## src/rtl/imem_loader_pkg.sv

```systemverilog
// rtl/imem_loader_pkg.sv - shared state encoding and widths for the instruction-memory loader
package imem_loader_pkg;

  typedef enum logic [2:0] {
    IDLE   = 3'd0,
    CNT_LO = 3'd1,
    CNT_HI = 3'd2,
    DATA   = 3'd3,
    CSUM   = 3'd4,
    DONE   = 3'd5,
    ERR    = 3'd6
  } state_t;

  localparam logic [7:0] DEFAULT_MAGIC = 8'hA5;
  localparam int         IDX_W         = 2;
  localparam int         CNT_W         = 16;

endpackage

```

## src/rtl/imem_word_packer.sv

```systemverilog
// rtl/imem_word_packer.sv - packs a byte stream into little-endian 32-bit words
module imem_word_packer
  import imem_loader_pkg::*;
(
  input  logic        clk,
  input  logic        reset,
  input  logic [7:0]  data_byte,
  input  logic        strobe,
  input  logic        clear,
  output logic [31:0] word,
  output logic        word_valid,
  output logic        last_byte
);

  logic [IDX_W-1:0] idx;
  logic [23:0]      shreg;

  // Asserted while the next strobed byte completes a word.
  assign last_byte = &idx;

  always_ff @(posedge clk or negedge reset) begin
    if (!reset) begin
      idx        <= '0;
      shreg      <= '0;
      word       <= '0;
      word_valid <= 1'b0;
    end else begin
      word_valid <= 1'b0;
      if (clear) begin
        idx <= '0;
      end else if (strobe) begin
        shreg <= {data_byte, shreg[23:8]};
        idx   <= idx + 1'b1;
        if (last_byte) begin
          word       <= {data_byte, shreg};
          word_valid <= 1'b1;
        end
      end
    end
  end

endmodule

```

## src/rtl/imem_loader.sv

```systemverilog
// rtl/imem_loader.sv - framed byte-stream loader for instruction memory; optional IMEM_LOADER_TIMEOUT_EN idle timeout
module imem_loader
  import imem_loader_pkg::*;
#(
  parameter int         ADDR_W      = 10,
  parameter logic [7:0] MAGIC       = DEFAULT_MAGIC,
  parameter int         TIMEOUT_CYC = 100000
) (
  input  logic              clk,
  input  logic              reset,
  input  logic [7:0]        rx_data,
  input  logic              rx_valid,
  output logic              rx_ready,
  output logic              wr_en,
  output logic [ADDR_W-1:0] wr_addr,
  output logic [31:0]       wr_data,
  output logic              cpu_hold,
  output logic              done,
  output logic              err
);

  localparam int CAPACITY = 1 << ADDR_W;

  if (ADDR_W < 1 || ADDR_W > CNT_W || TIMEOUT_CYC < 1) begin : g_param_check
    $error("imem_loader: unsupported parameter values");
  end

  state_t           state, state_n;
  logic [CNT_W-1:0] cnt_q, cnt_n, cnt_full;
  logic [7:0]       csum_q, csum_n;
  logic             done_n, err_n, hold_n;
  logic             acc, start, pk_strobe, pk_last, timeout;

  assign acc      = rx_valid && rx_ready;
  assign cnt_full = {rx_data, cnt_q[7:0]};

  imem_word_packer u_packer (
    .clk        (clk),
    .reset      (reset),
    .data_byte  (rx_data),
    .strobe     (pk_strobe),
    .clear      (start),
    .word       (wr_data),
    .word_valid (wr_en),
    .last_byte  (pk_last)
  );

`ifdef IMEM_LOADER_TIMEOUT_EN
  logic [31:0] idle_cnt;
  logic        active;

  assign active  = (state == CNT_LO) || (state == CNT_HI) || (state == DATA) || (state == CSUM);
  assign timeout = active && !acc && (idle_cnt == 32'(TIMEOUT_CYC - 1));

  always_ff @(posedge clk or negedge reset) begin
    if (!reset) begin
      idle_cnt <= '0;
    end else if (!active || acc || timeout) begin
      idle_cnt <= '0;
    end else begin
      idle_cnt <= idle_cnt + 32'd1;
    end
  end
`else
  assign timeout = 1'b0;
`endif

  always_comb begin
    state_n   = state;
    cnt_n     = cnt_q;
    csum_n    = csum_q;
    done_n    = done;
    err_n     = err;
    hold_n    = cpu_hold;
    start     = 1'b0;
    pk_strobe = 1'b0;
    case (state)
      IDLE, DONE, ERR: begin
        if (acc && rx_data == MAGIC) begin
          start   = 1'b1;
          state_n = CNT_LO;
          csum_n  = '0;
          done_n  = 1'b0;
          err_n   = 1'b0;
          hold_n  = 1'b1;
        end
      end
      CNT_LO: begin
        if (acc) begin
          cnt_n   = CNT_W'(rx_data);
          csum_n  = csum_q ^ rx_data;
          state_n = CNT_HI;
        end
      end
      CNT_HI: begin
        if (acc) begin
          cnt_n  = cnt_full;
          csum_n = csum_q ^ rx_data;
          if (int'(cnt_full) > CAPACITY) begin
            state_n = ERR;
            err_n   = 1'b1;
          end else if (cnt_full == '0) begin
            state_n = CSUM;
          end else begin
            state_n = DATA;
          end
        end
      end
      DATA: begin
        if (acc) begin
          pk_strobe = 1'b1;
          csum_n    = csum_q ^ rx_data;
          // wr_addr still holds this word's index; its write lands next cycle.
          if (pk_last && CNT_W'(wr_addr) == cnt_q - CNT_W'(1)) begin
            state_n = CSUM;
          end
        end
      end
      CSUM: begin
        if (acc) begin
          if (rx_data == csum_q) begin
            state_n = DONE;
            done_n  = 1'b1;
            hold_n  = 1'b0;
          end else begin
            state_n = ERR;
            err_n   = 1'b1;
          end
        end
      end
      default: state_n = IDLE;
    endcase
    if (timeout) begin
      state_n = ERR;
      err_n   = 1'b1;
      done_n  = 1'b0;
      hold_n  = 1'b1;
    end
  end

  always_ff @(posedge clk or negedge reset) begin
    if (!reset) begin
      state    <= IDLE;
      rx_ready <= 1'b0;
      cnt_q    <= '0;
      csum_q   <= '0;
      done     <= 1'b0;
      err      <= 1'b0;
      cpu_hold <= 1'b1;
      wr_addr  <= '0;
    end else begin
      state    <= state_n;
      rx_ready <= 1'b1;
      cnt_q    <= cnt_n;
      csum_q   <= csum_n;
      done     <= done_n;
      err      <= err_n;
      cpu_hold <= hold_n;
      if (start) begin
        wr_addr <= '0;
      end else if (wr_en) begin
        wr_addr <= wr_addr + 1'b1;
      end
    end
  end

endmodule
```

## config.mk

```make
export PLATFORM = asap7
export DESIGN_NAME = imem_loader
export DESIGN_NICKNAME = d
export VERILOG_FILES = /design/src/rtl/imem_loader_pkg.sv /design/src/rtl/imem_word_packer.sv /design/src/rtl/imem_loader.sv
export SDC_FILE = /design/constraint.sdc
export NUM_CORES = 1
export LEC_CHECK = 0
export BUFFER_PORTS_ARGS = -buffer_cell BUFx2_ASAP7_75t_R
export CAP_MARGIN = 20
export CORE_MARGIN = 3
export CORE_UTILIZATION = 37
export CORNER = TC
export DETAILED_ROUTE_END_ITERATION = 10
export GPL_TIMING_DRIVEN = 1
export SYNTH_ARGS = -nofsm -noshare
export SYNTH_HDL_FRONTEND = slang
export SYNTH_SLANG_ARGS = --single-unit
```

## constraint.sdc

```tcl
# times in ps, capacitances in fF
create_clock -name clk -period 540 [get_ports clk]
set_input_delay 54 -clock clk [delete_from_list [all_inputs] [get_ports clk]]
set_output_delay 54 -clock clk [all_outputs]
set_load 1 [all_outputs]
```

==> results of run 1 <==
[metal layers]
metal / routed length (µm) / share of wire (%) / up-vias
M3: 774 / 47 / 276
M6: 0 / 0 / 0
M5: 33 / 2.0 / 0
M2: 679 / 41 / 2943
M1: - / - / 1936
M7: 0 / 0 / -
M4: 169 / 10 / 37
[metrics by stage]
stage	std cells	hold WS, ps	utilization [%]	power, mW	instance area [µm²]
floorplan	626	27.33	-	0.8000	82.11
global placement	762	60.43	43.22	0.8815	87.49
detailed placement	762	60.79	43.22	0.8867	87.49
CTS	778	17.11	44.34	1.018	89.75
global route	778	13.86	44.34	1.053	89.75
finish	778	10.02	44.34	1.009	89.75
[flip-flops by register name (all words and copies together) (netlist names)]
signal and cells:
u_packer.word 32, u_packer.shreg 24, cnt_q 16, wr_addr 10, csum_q 8, state 3
u_packer.idx 2, cpu_hold 1, done 1, err 1, rx_ready 1, u_packer.word_valid 1
[final cells by class]
class | instances | area, µm² | share of cell area, %
clock inverters | 6 | 1.137 | 1.267
tie cells | 101 | 4.418 | 4.922
flip-flops and latches | 100 | 37.91 | 42.24
clock buffers | 10 | 1.123 | 1.251
multi-input cells | 321 | 34.22 | 38.13
inverters | 74 | 3.251 | 3.622
repair buffers | 62 | 4.666 | 5.198
well taps | 104 | 3.033 | 3.379
[synth_stat cells, types with 2 or more instances]
library cell and number:
OR3x1 11, AND5x2 2, AND4x2 3, OR5x1 4, OR2x2 7, AND4x1 8, OA21x2 40, AO32x1 9
OAI22x1 9, NAND2x1 49, AO221x2 2, BUFx3 3, XOR2x2 5, NOR2x1 12, INVx1 74, AO21x1 24
AND2x2 21, DFFASRHQNx1 100, NAND3x1 4, AND3x1 43, OA211x2 4, BUFx2 25, XNOR2x2 24, AOI21x1 22
OR4x1 4, AND5x1 3, OAI21x1 5
[final timing paths]
| check | slack (ps) | cells past startpoint | end |
|---|---|---|---|
| setup / recovery | 116 | 8 | u_packer.word[10] |
| hold / removal | 10 | 1 | u_packer.word[7] |
| setup reg to reg | 116 | 8 | u_packer.word[10] |
| hold reg to reg | 58 | 1 | u_packer.shreg[6] |
| max in group asynchronous | 383 | 2 | cnt_q[2] |
| min in group clk | 18 | 2 | u_packer.shreg[20] |
[kinds of logic (layout without fill, tap and decap cells)]
| logic type | after synthesis | in the layout | synth area share, % |
|---|---|---|---|
| other | 1 | 101 | 0.05626 |
| xor gates and xnor gates | 29 | 29 | 5.983 |
| and+or+nand+nor | 173 | 173 | 21.10 |
| adders and majority gates | 1 | 1 | 0.1688 |
| DFF | 100 | 100 | 48.76 |
| buffers and inverters | 104 | 152 | 7.164 |
| AOI/OAI and AO/OA | 118 | 118 | 16.77 |
[report_power, final]
group / switching [mW] / total [mW] / leakage (nW) / internal (mW)
clock: 0.0867 / 0.134 / 2.40 / 0.0473
sequential: 0.0904 / 0.431 / 17.5 / 0.341
combinational: 0.211 / 0.444 / 38.8 / 0.233
==> results by group, run 1 <==
Logic synthesis
  – Post-synth top area cell: DFFASRHQNx1
  – Seq/Total Area, Yosys: 48.76%
  – Cell types occupying the most area after synthesis: DFFASRHQNx1, NAND2x1, OA21x2, XNOR2x2, AND3x1
  – FF+latch count, synth: 100
  – Mean Syn Cell Area: 0.1478 µm²
  – Mapped Cells: 526
  – Yosys warns: 1
  – Asr flop ratio synth: 100.0%
  – Top FF cell, synth: DFFASRHQNx1
  – Post-synth cell types: 36
  – Top cell type's share of synthesized area: 48.76%
  – Mapped cell area: 77.74 µm²

CTS
  – Post-CTS Setup Inserts: 0
  – H-tree depth: 3
  – Hold_buf cts: 0
  – CTS tree: done
  – Post-CTS Resized: 0
  – Clk pin slew, worst setup/hold paths: 33 ps
  – CTS max path bufs: 2
  – Worst-Skew Late Latency: 69 ps
  – Clock root cell: BUFx4
  – # clock sinks: 100
  – CTS Buf Count: 9

STA
  – Final cycle utilization of the critical path: 78.47%
  – Worst slew pin tran: 231.0 ps
  – RSZ-0062 raised after global routing: false
  – Min cycle time layout: 423.7 ps
  – Final Skew: 6.009 ps
  – PnR worst setup slack: 116.3 ps
  – TNS Setup: 0 ps
  – Fmax: 2360 MHz
  – Max-Slew Margin vs Limit: 27.81%
  – Final Hold Viols: 0
  – Max-slew violation count: 0
  – # setup viols final: 0

Drt
  – Antenna viol nets, final: 0
  – Via density: 6.674
  – Starting DRC count in detailed routing: 150
  – Wire length per cell: 2.129 µm
  – First-pass detailed-route iteration total: 4
  – DR vias: 5192
  – Total Wirelength: 1.656 mm
  – Drt drc: 0

Setup path
  – CP max-delay cell: DFFASRHQNx1
  – Worst setup path start: state[1]
  – Worst Path Buf+Inv: 3
  – CP max FO: 25
  – Endpoint class of the critical path: register
  – Worst path top cell family by delay: simple AND/OR/NAND/NOR gates
  – Worst Setup Start Kind: register
  – WP data required: 593 ps
  – CP peak stage delay: 90 ps
  – Cell mode on critical path: NAND2x1
  – Worst setup path class: register to register
  – Crit path DAT: 477 ps
  – Worst-path cell chain: INVx1, AND3x1, AND2x2, NAND2x1, INVx2, BUFx6f, NAND2x1, OA21x2
  – FF-to-FF Start: state[1]

Global route
  – Vias in the first global route: 4671
  – Largest net degree at the start of global routing: 69
  – M2 Use GR: 11.49%
  – GRT busiest layer: M2
  – Grt M4 use: 1.867%
  – Grt M3 use: 9.012%
  – Tot GR Track Use: 4.798%
  – Remaining Overflow, GRT: 0
  – First-pass GRT wire length: 2.571 mm

Cells and area
  – Net count, final: 680
  – Synth-to-Final Area Change: 15.45%
  – Fraction of layout cells with a size suffix above 1: 28.19%
  – Commonest cells after routing, fill and taps aside: TIEHIx1, DFFASRHQNx1, INVx1, BUFx2, NAND2x1
  – Leading cell type in the layout, fill and taps excluded: TIEHIx1
  – Ant diodes: 0
  – Filler cell count: 1023

Placed design
  – IO buf count: 57
  – Gpl congestion: 0.5560
  – Dpl hpwl: 1.227 mm
  – Place WS: 131.5 ps

Pwr
  – VDD IR max: 0.002250 V
  – Leak Pwr: 58.69 nW
  – Pwr dens: 11250 mW/mm²

Hold path
  – HP Class: input pin to async pin

Floorplanning
  – I/O pin total: 58
  – Initial core utilization: 38.40%
  – Chip width: 20.50 µm
  – Row Count: 52
  – Die ar.: 420.0 µm²
  – CORE AREA: 202.4 µm²
  – Die height: 20.50 µm

Run status
  – Outcome: complete, no violations

Job
  – Max-cap violations: 0
Power figures use the tool's default switching activity.
==> inputs of run 2 (changes only) <==
Settings changed: ABC_AREA set to 1.
Clock period 540 ps to 416 ps, I/O delays scaled along.
==> run 2 against run 1 <==
- sequential power rose by 7.9%
- synthesized cell count rose by 11%
- sequential share of layout area fell by 1.2 points
==> results by group, run 2 <==
CTS
  – Clock root cell: BUFx4
  – CTS Buf Count: 9
  – CTS tree: done
  – # clock sinks: 100
  – H-tree depth: 3
  – Clk pin slew, worst setup/hold paths: 30 ps
  – Worst-Skew Late Latency: 68 ps
  – Post-CTS Resized: 0
  – CTS max path bufs: 2

Job
  – Max-cap violations: 0

STA
  – Max-Slew Margin vs Limit: 45.40%
  – Final Hold Viols: 0
  – RSZ-0062 raised after global routing: false
  – Final cycle utilization of the critical path: 88.38%
  – Final Skew: 5.907 ps
  – Min cycle time layout: 367.7 ps
  – Fmax: 2720 MHz
  – Max-slew violation count: 0
  – # setup viols final: 0
  – Worst slew pin tran: 174.7 ps
  – TNS Setup: 0 ps

Pwr
  – Clk pwr share: 13.1%
  – Comb pwr share: 49.5%
  – Leak Pwr: 60.26 nW
  – VDD IR max: 0.003014 V
  – Pwr dens: 13500 mW/mm²
  – Psw: 520.4 µW
  – Sequential share of power: 37.4%
  – Internal: 724.9 µW
  – Net Sw Frac: 41.79%

Logic synthesis
  – Asr flop ratio synth: 100.0%
  – FF+latch count, synth: 100
  – Simple-gate share of the synthesized area: 24.22%
  – Mean Syn Cell Area: 0.1357 µm²
  – Top-count cell post-synth: INVx1
  – Mapped Cells: 585
  – Cell types occupying the most area after synthesis: DFFASRHQNx1, AO21x1, NOR2x1, INVx1, AND3x1
  – Compound-Gate Fraction of Synth Area: 14.38%
  – Top cells by count, synth: INVx1, DFFASRHQNx1, AO21x1, NOR2x1
  – Adder-Cell Fraction of Synth Area: 0%
  – Largest family of logic cells by synthesized area: simple AND/OR/NAND/NOR gates
  – Top FF cell, synth: DFFASRHQNx1
  – Seq/Total Area, Yosys: 47.74%
  – XOR/XNOR Fraction of Synth Area: 4.462%
  – Mapped cell area: 79.40 µm²
  – Post-synth cell types: 30
  – Top cell type's share of synthesized area: 47.74%
  – Yosys warns: 1
  – Post-synth top area cell: DFFASRHQNx1

Setup path
  – Endpoint class of the critical path: register
  – Worst-path cell chain: NAND2x2, NOR2x2, NAND2x2, NOR2x1, XOR2x2, AND3x1, NAND2x1, OAI21x1, NAND3x1, NAND2x2
  – Worst path top cell family by delay: simple AND/OR/NAND/NOR gates
  – CP peak stage delay: 92 ps
  – CP max-delay cell: DFFASRHQNx1
  – Crit path DAT: 418 ps
  – Cell mode on critical path: NAND2x2
  – FF-to-FF Start: cnt_q[1]
  – Reg2Reg Capture Point: state[1]
  – Worst Path Buf+Inv: 0
  – Worst setup path class: register to register
  – Reg2reg path depth: 10
  – WP data required: 467 ps
  – Reg-to-reg slack, setup: 48 ps
  – CP max FO: 8
  – Worst Setup Start Kind: register

Cells and area
  – Commonest cells after routing, fill and taps aside: INVx1, TIEHIx1, DFFASRHQNx1, AO21x1, NOR2x1
  – Final Non-Filler Cells: 858
  – Most flops, register: u_packer.word
  – Net count, final: 758
  – Ant diodes: 0
  – Max FFs per register: 32
  – Fraction of layout cells with a size suffix above 1: 18.22%
  – Biggest regs: u_packer.word x32, u_packer.shreg x24, cnt_q x16
  – Leading cell type in the layout, fill and taps excluded: INVx1
  – Synth-to-Final Area Change: 16.21%

Drt
  – Starting DRC count in detailed routing: 119
  – First-pass detailed-route iteration total: 4
  – DR vias: 5379
  – Wire length per cell: 1.999 µm
  – Antenna viol nets, final: 0
  – Via density: 6.269
  – Routed wl M3: 851 µm
  – Routed wl M4: 151 µm
  – Max layer used: M5
  – Detailed-routing wirelength on M2: 682 µm
  – Drt drc: 0
  – Total Wirelength: 1.715 mm

Run status
  – Outcome: complete, no violations

Hold path
  – HP Class: input pin to register
  – Hold EP: cnt_q[14]
  – Hold Crit Depth: 2
  – Hold path start: rx_data[6]

Global route
  – Remaining Overflow, GRT: 0
  – First-pass GRT wire length: 2.679 mm
  – Largest net degree at the start of global routing: 50
  – Tot GR Track Use: 4.829%
  – Vias in the first global route: 4981

Placed design
  – Gpl congestion: 0.5513
  – Dpl hpwl: 1.298 mm
  – Placed Cells: 836
  – IO buf count: 57

Floorplanning
  – Row Count: 53
  – Chip width: 20.65 µm
  – Initial core utilization: 38.06%
  – Die ar.: 426.4 µm²
  – Die height: 20.65 µm
  – I/O pin total: 58
  – CORE AREA: 208.6 µm²
[run 2: cell types whose count changed after synthesis, moves of 8 or more]
cell,change
XNOR2x2,-19
NOR2x1,+54
OAI22x1,-8
AO21x1,+47
OA21x2,-37
BUFx2,-11
AO22x1,+10
AOI21x1,-14
XOR2x2,+11
OAI21x1,+8
INVx1,+46
[run 2: final cells by class]
class | count | area [µm²]
fillers | 1117 | 116.4
flip-flops and latches | 100 | 37.91
multi-input cells | 341 | 34.19
inverters | 123 | 5.424
repair buffers | 71 | 5.307
tie cells | 101 | 4.418
well taps | 106 | 3.091
clock buffers | 11 | 1.196
clock inverters | 5 | 0.7436
[run 2: cells by family after synthesis]
logic type                after synthesis
other                                   1
DFF                                   100
xor gates and xnor gates               22
buffers and inverters                 143
and+or+nand+nor                       205
AOI/OAI and AO/OA                     114
[run 2: per-layer routing]
metal	global-route usage, %	vias up
M7	0	-
M6	0	0
M5	1.050	0
M4	1.567	40
M3	9.873	265
M2	10.87	3025
M1	-	2049
[run 2: repair_timing]
item                                    CTS  global route
endpoints found under the setup margin    0             0
hold endpoints to repair                 28             2
setup buffers                             0             0
hold buffers                              4             2
[run 2: worst max-delay path by stage]
stage / startpoint / end / slack (ps) / depth (start not counted)
finish: cnt_q[1] / state[1] / 48 / 10
global route: cnt_q[1] / state[1] / 40 / 10
CTS: cnt_q[1] / state[1] / 51 / 10
detailed placement: cnt_q[1] / state[1] / 55 / 10
global placement: cnt_q[1] / state[0] / 63 / 10
floorplan: cnt_q[2] / state[1] / 85 / 10
[run 2: per-stage QoR]
step                      cell area [µm²]  power [mW]  setup WS, ps  utilization, %  hold WS (ps)
after CTS                           92.13       1.256         50.71           44.16        0.9802
after global routing                92.28       1.301         40.26           44.23        0.7676
after detailed placement            89.90       1.094         55.23           43.09         57.26
final                               92.28       1.245         48.34           44.23         5.867
after floorplan                     83.78      0.9909         85.14               -         14.93
after global placement              89.90       1.087         63.26           43.09         56.77
[run 2: power by group through the flow]
stage               combinational, mW  clock, mW  sequential [mW]
floorplan                       0.532          0            0.459
global route                    0.655      0.174            0.472
detailed placement              0.619          0            0.475
CTS                             0.623      0.166            0.466
finish                          0.617      0.163            0.465
global placement                0.614          0            0.473
==> inputs of run 3 (changes only) <==
Settings changed: CORE_UTILIZATION 37 to 30, PLACE_DENSITY set to 0.53, RECOVER_POWER set to 50.
==> run 3 against run 2 <==
- sequential power about the same
- combinational power about the same
- final area increased by 0.87%
- clock skew increased by 0.21 ps
- sequential share of layout area decreased by 0.35 points
- power increased by 0.67%
- register-to-register slack improved by 4 ps
- global-route usage decreased by 0.64 points
- clock-buffer cell count decreased by 2
- utilization decreased by 8.2 points
- critical path type unchanged
==> results by group, run 3 (synthesis results as in run 2) <==
Cells and area
  – Commonest cells after routing, fill and taps aside: INVx1, TIEHIx1, DFFASRHQNx1, AO21x1, NOR2x1
  – Ant diodes: 0
  – Biggest regs: u_packer.word x32, u_packer.shreg x24, cnt_q x16
  – Synth-to-Final Area Change: 17.22%
  – Net count, final: 758
  – Leading cell type in the layout, fill and taps excluded: INVx1
  – Fraction of layout cells with a size suffix above 1: 18.22%
  – Filler cell count: 1342
  – Most flops, register: u_packer.word
  – Max FFs per register: 32

Setup path
  – Worst setup path class: register to register
  – Crit path DAT: 415 ps
  – WP data required: 468 ps
  – Worst Setup Start Kind: register
  – CP max FO: 8
  – Worst Path Buf+Inv: 0
  – Worst path top cell family by delay: simple AND/OR/NAND/NOR gates
  – Worst-path cell chain: NAND2x2, NOR2x2, NAND2x2, NOR2x1, XOR2x2, AND3x1, NAND2x1, OAI21x1, NAND3x1, NAND2x2
  – CP max-delay cell: DFFASRHQNx1
  – CP peak stage delay: 92 ps
  – Endpoint class of the critical path: register
  – Cell mode on critical path: NAND2x2

Drt
  – Drt drc: 0
  – Via density: 6.029
  – Detailed-routing wirelength on M2: 770 µm
  – Max layer used: M5
  – Total Wirelength: 1.723 mm
  – DR vias: 5245
  – Wire length per cell: 1.980 µm
  – Routed wl M3: 782 µm
  – First-pass detailed-route iteration total: 4
  – Antenna viol nets, final: 0
  – Routed wl M4: 122 µm
  – Starting DRC count in detailed routing: 132

STA
  – # setup viols final: 0
  – Max-Slew Margin vs Limit: 23.21%
  – Worst slew pin tran: 245.7 ps
  – Min cycle time layout: 363.7 ps
  – Final Skew: 6.115 ps
  – Max-slew violation count: 0
  – TNS Setup: 0 ps
  – Final cycle utilization of the critical path: 87.43%
  – Final Hold Viols: 0
  – Fmax: 2749 MHz
  – PnR worst setup slack: 52.29 ps
  – RSZ-0062 raised after global routing: false

CTS
  – # clock sinks: 100
  – CTS Buf Count: 9
  – Clk pin slew, worst setup/hold paths: 35 ps
  – Worst-Skew Late Latency: 70 ps
  – CTS max path bufs: 2
  – H-tree depth: 3
  – Clock root cell: BUFx4
  – CTS tree: done

Pwr
  – Leak Pwr: 60.60 nW
  – VDD IR max: 0.003043 V
  – Pwr Total: 1.254 mW
  – Pwr dens: 13470 mW/mm²

Floorplanning
  – Initial core utilization: 30.77%
  – Die ar.: 495.9 µm²
  – Chip width: 22.27 µm
  – Row Count: 59
  – CORE AREA: 258.1 µm²
  – Die height: 22.27 µm
  – I/O pin total: 58

Run status
  – Outcome: complete, no violations

Placed design
  – Dpl hpwl: 1.317 mm
  – Place WS: 56.54 ps
  – Gpl congestion: 0.5225
  – IO buf count: 57

Global route
  – Remaining Overflow, GRT: 0
  – Tot GR Track Use: 4.186%
  – Largest net degree at the start of global routing: 52
  – Vias in the first global route: 4666
  – First-pass GRT wire length: 2.660 mm

Hold path
  – HP Class: input pin to register

Job
  – Max-cap violations: 0
-- run 3: worst reg2reg max path, delay by kind of cell, from the launching register on --
family | cells | stage delay [ps]
and+or+nand+nor | 8 | 193
xor gates and xnor gates | 1 | 35
AOI/OAI and AO/OA | 1 | 28
DFF | 1 | 92
-- run 3: where the power goes --
part           internal, mW  switching (mW)
Combinational         0.275           0.339
Sequential            0.390          0.0729
Clock                0.0553           0.121
Total                 0.721           0.533
-- run 3: per-layer routing --
layer / GRT usage [%] / vias to the layer above
M1: - / 2050
M2: 10.13 / 2959
M3: 7.626 / 198
M4: 1.523 / 38
M5: 1.179 / 0
M6: 0 / 0
M7: 0 / -
-- run 3: cell type report --
cell class                 count  area (µm²)  area share, %
sequential                   100       37.91          40.73
multi-input combinational    341       34.19          36.73
inverter                     123       5.424          5.827
timing repair buffer          71       5.278          5.670
tie                          101       4.418          4.746
tap                          118       3.441          3.697
clock inverter                 7       1.502          1.613
clock buffer                   9      0.9185         0.9868
-- run 3: timing repair --
item                                   4_1_cts  5_1_grt
setup buffers                                0        0
endpoints found under the hold margin       29        2
hold buffers                                 3        2
resized for setup                            0        0
-- run 3: through the flow --
| stage | area [µm²] | instances | hold slack (ps) | utilization, % |
|---|---|---|---|---|
| 5_1_grt | 93.08 | 870 | 0.1630 | 36.07 |
| 6_report | 93.08 | 870 | 4.775 | 36.07 |
| 3_5_place_dp | 90.45 | 849 | 58.40 | 35.05 |
| 2_1_floorplan | 83.78 | 685 | 14.93 | - |
| 4_1_cts | 93.09 | 868 | 0.2013 | 36.07 |
| 3_3_place_gp | 90.45 | 849 | 57.98 | 35.05 |
-- run 3: worst paths after layout --
check,start,endpoint,slack (ps),cells past startpoint
max in group asynchronous,reset,cnt_q[10],227,3
hold / removal,rx_data[7],u_packer.word[31],5,2
min in group asynchronous,reset,u_packer.word[7],27,2
setup / recovery,cnt_q[1],state[1],52,10
setup reg to reg,cnt_q[1],state[1],52,10
hold reg to reg,err,err,57,1
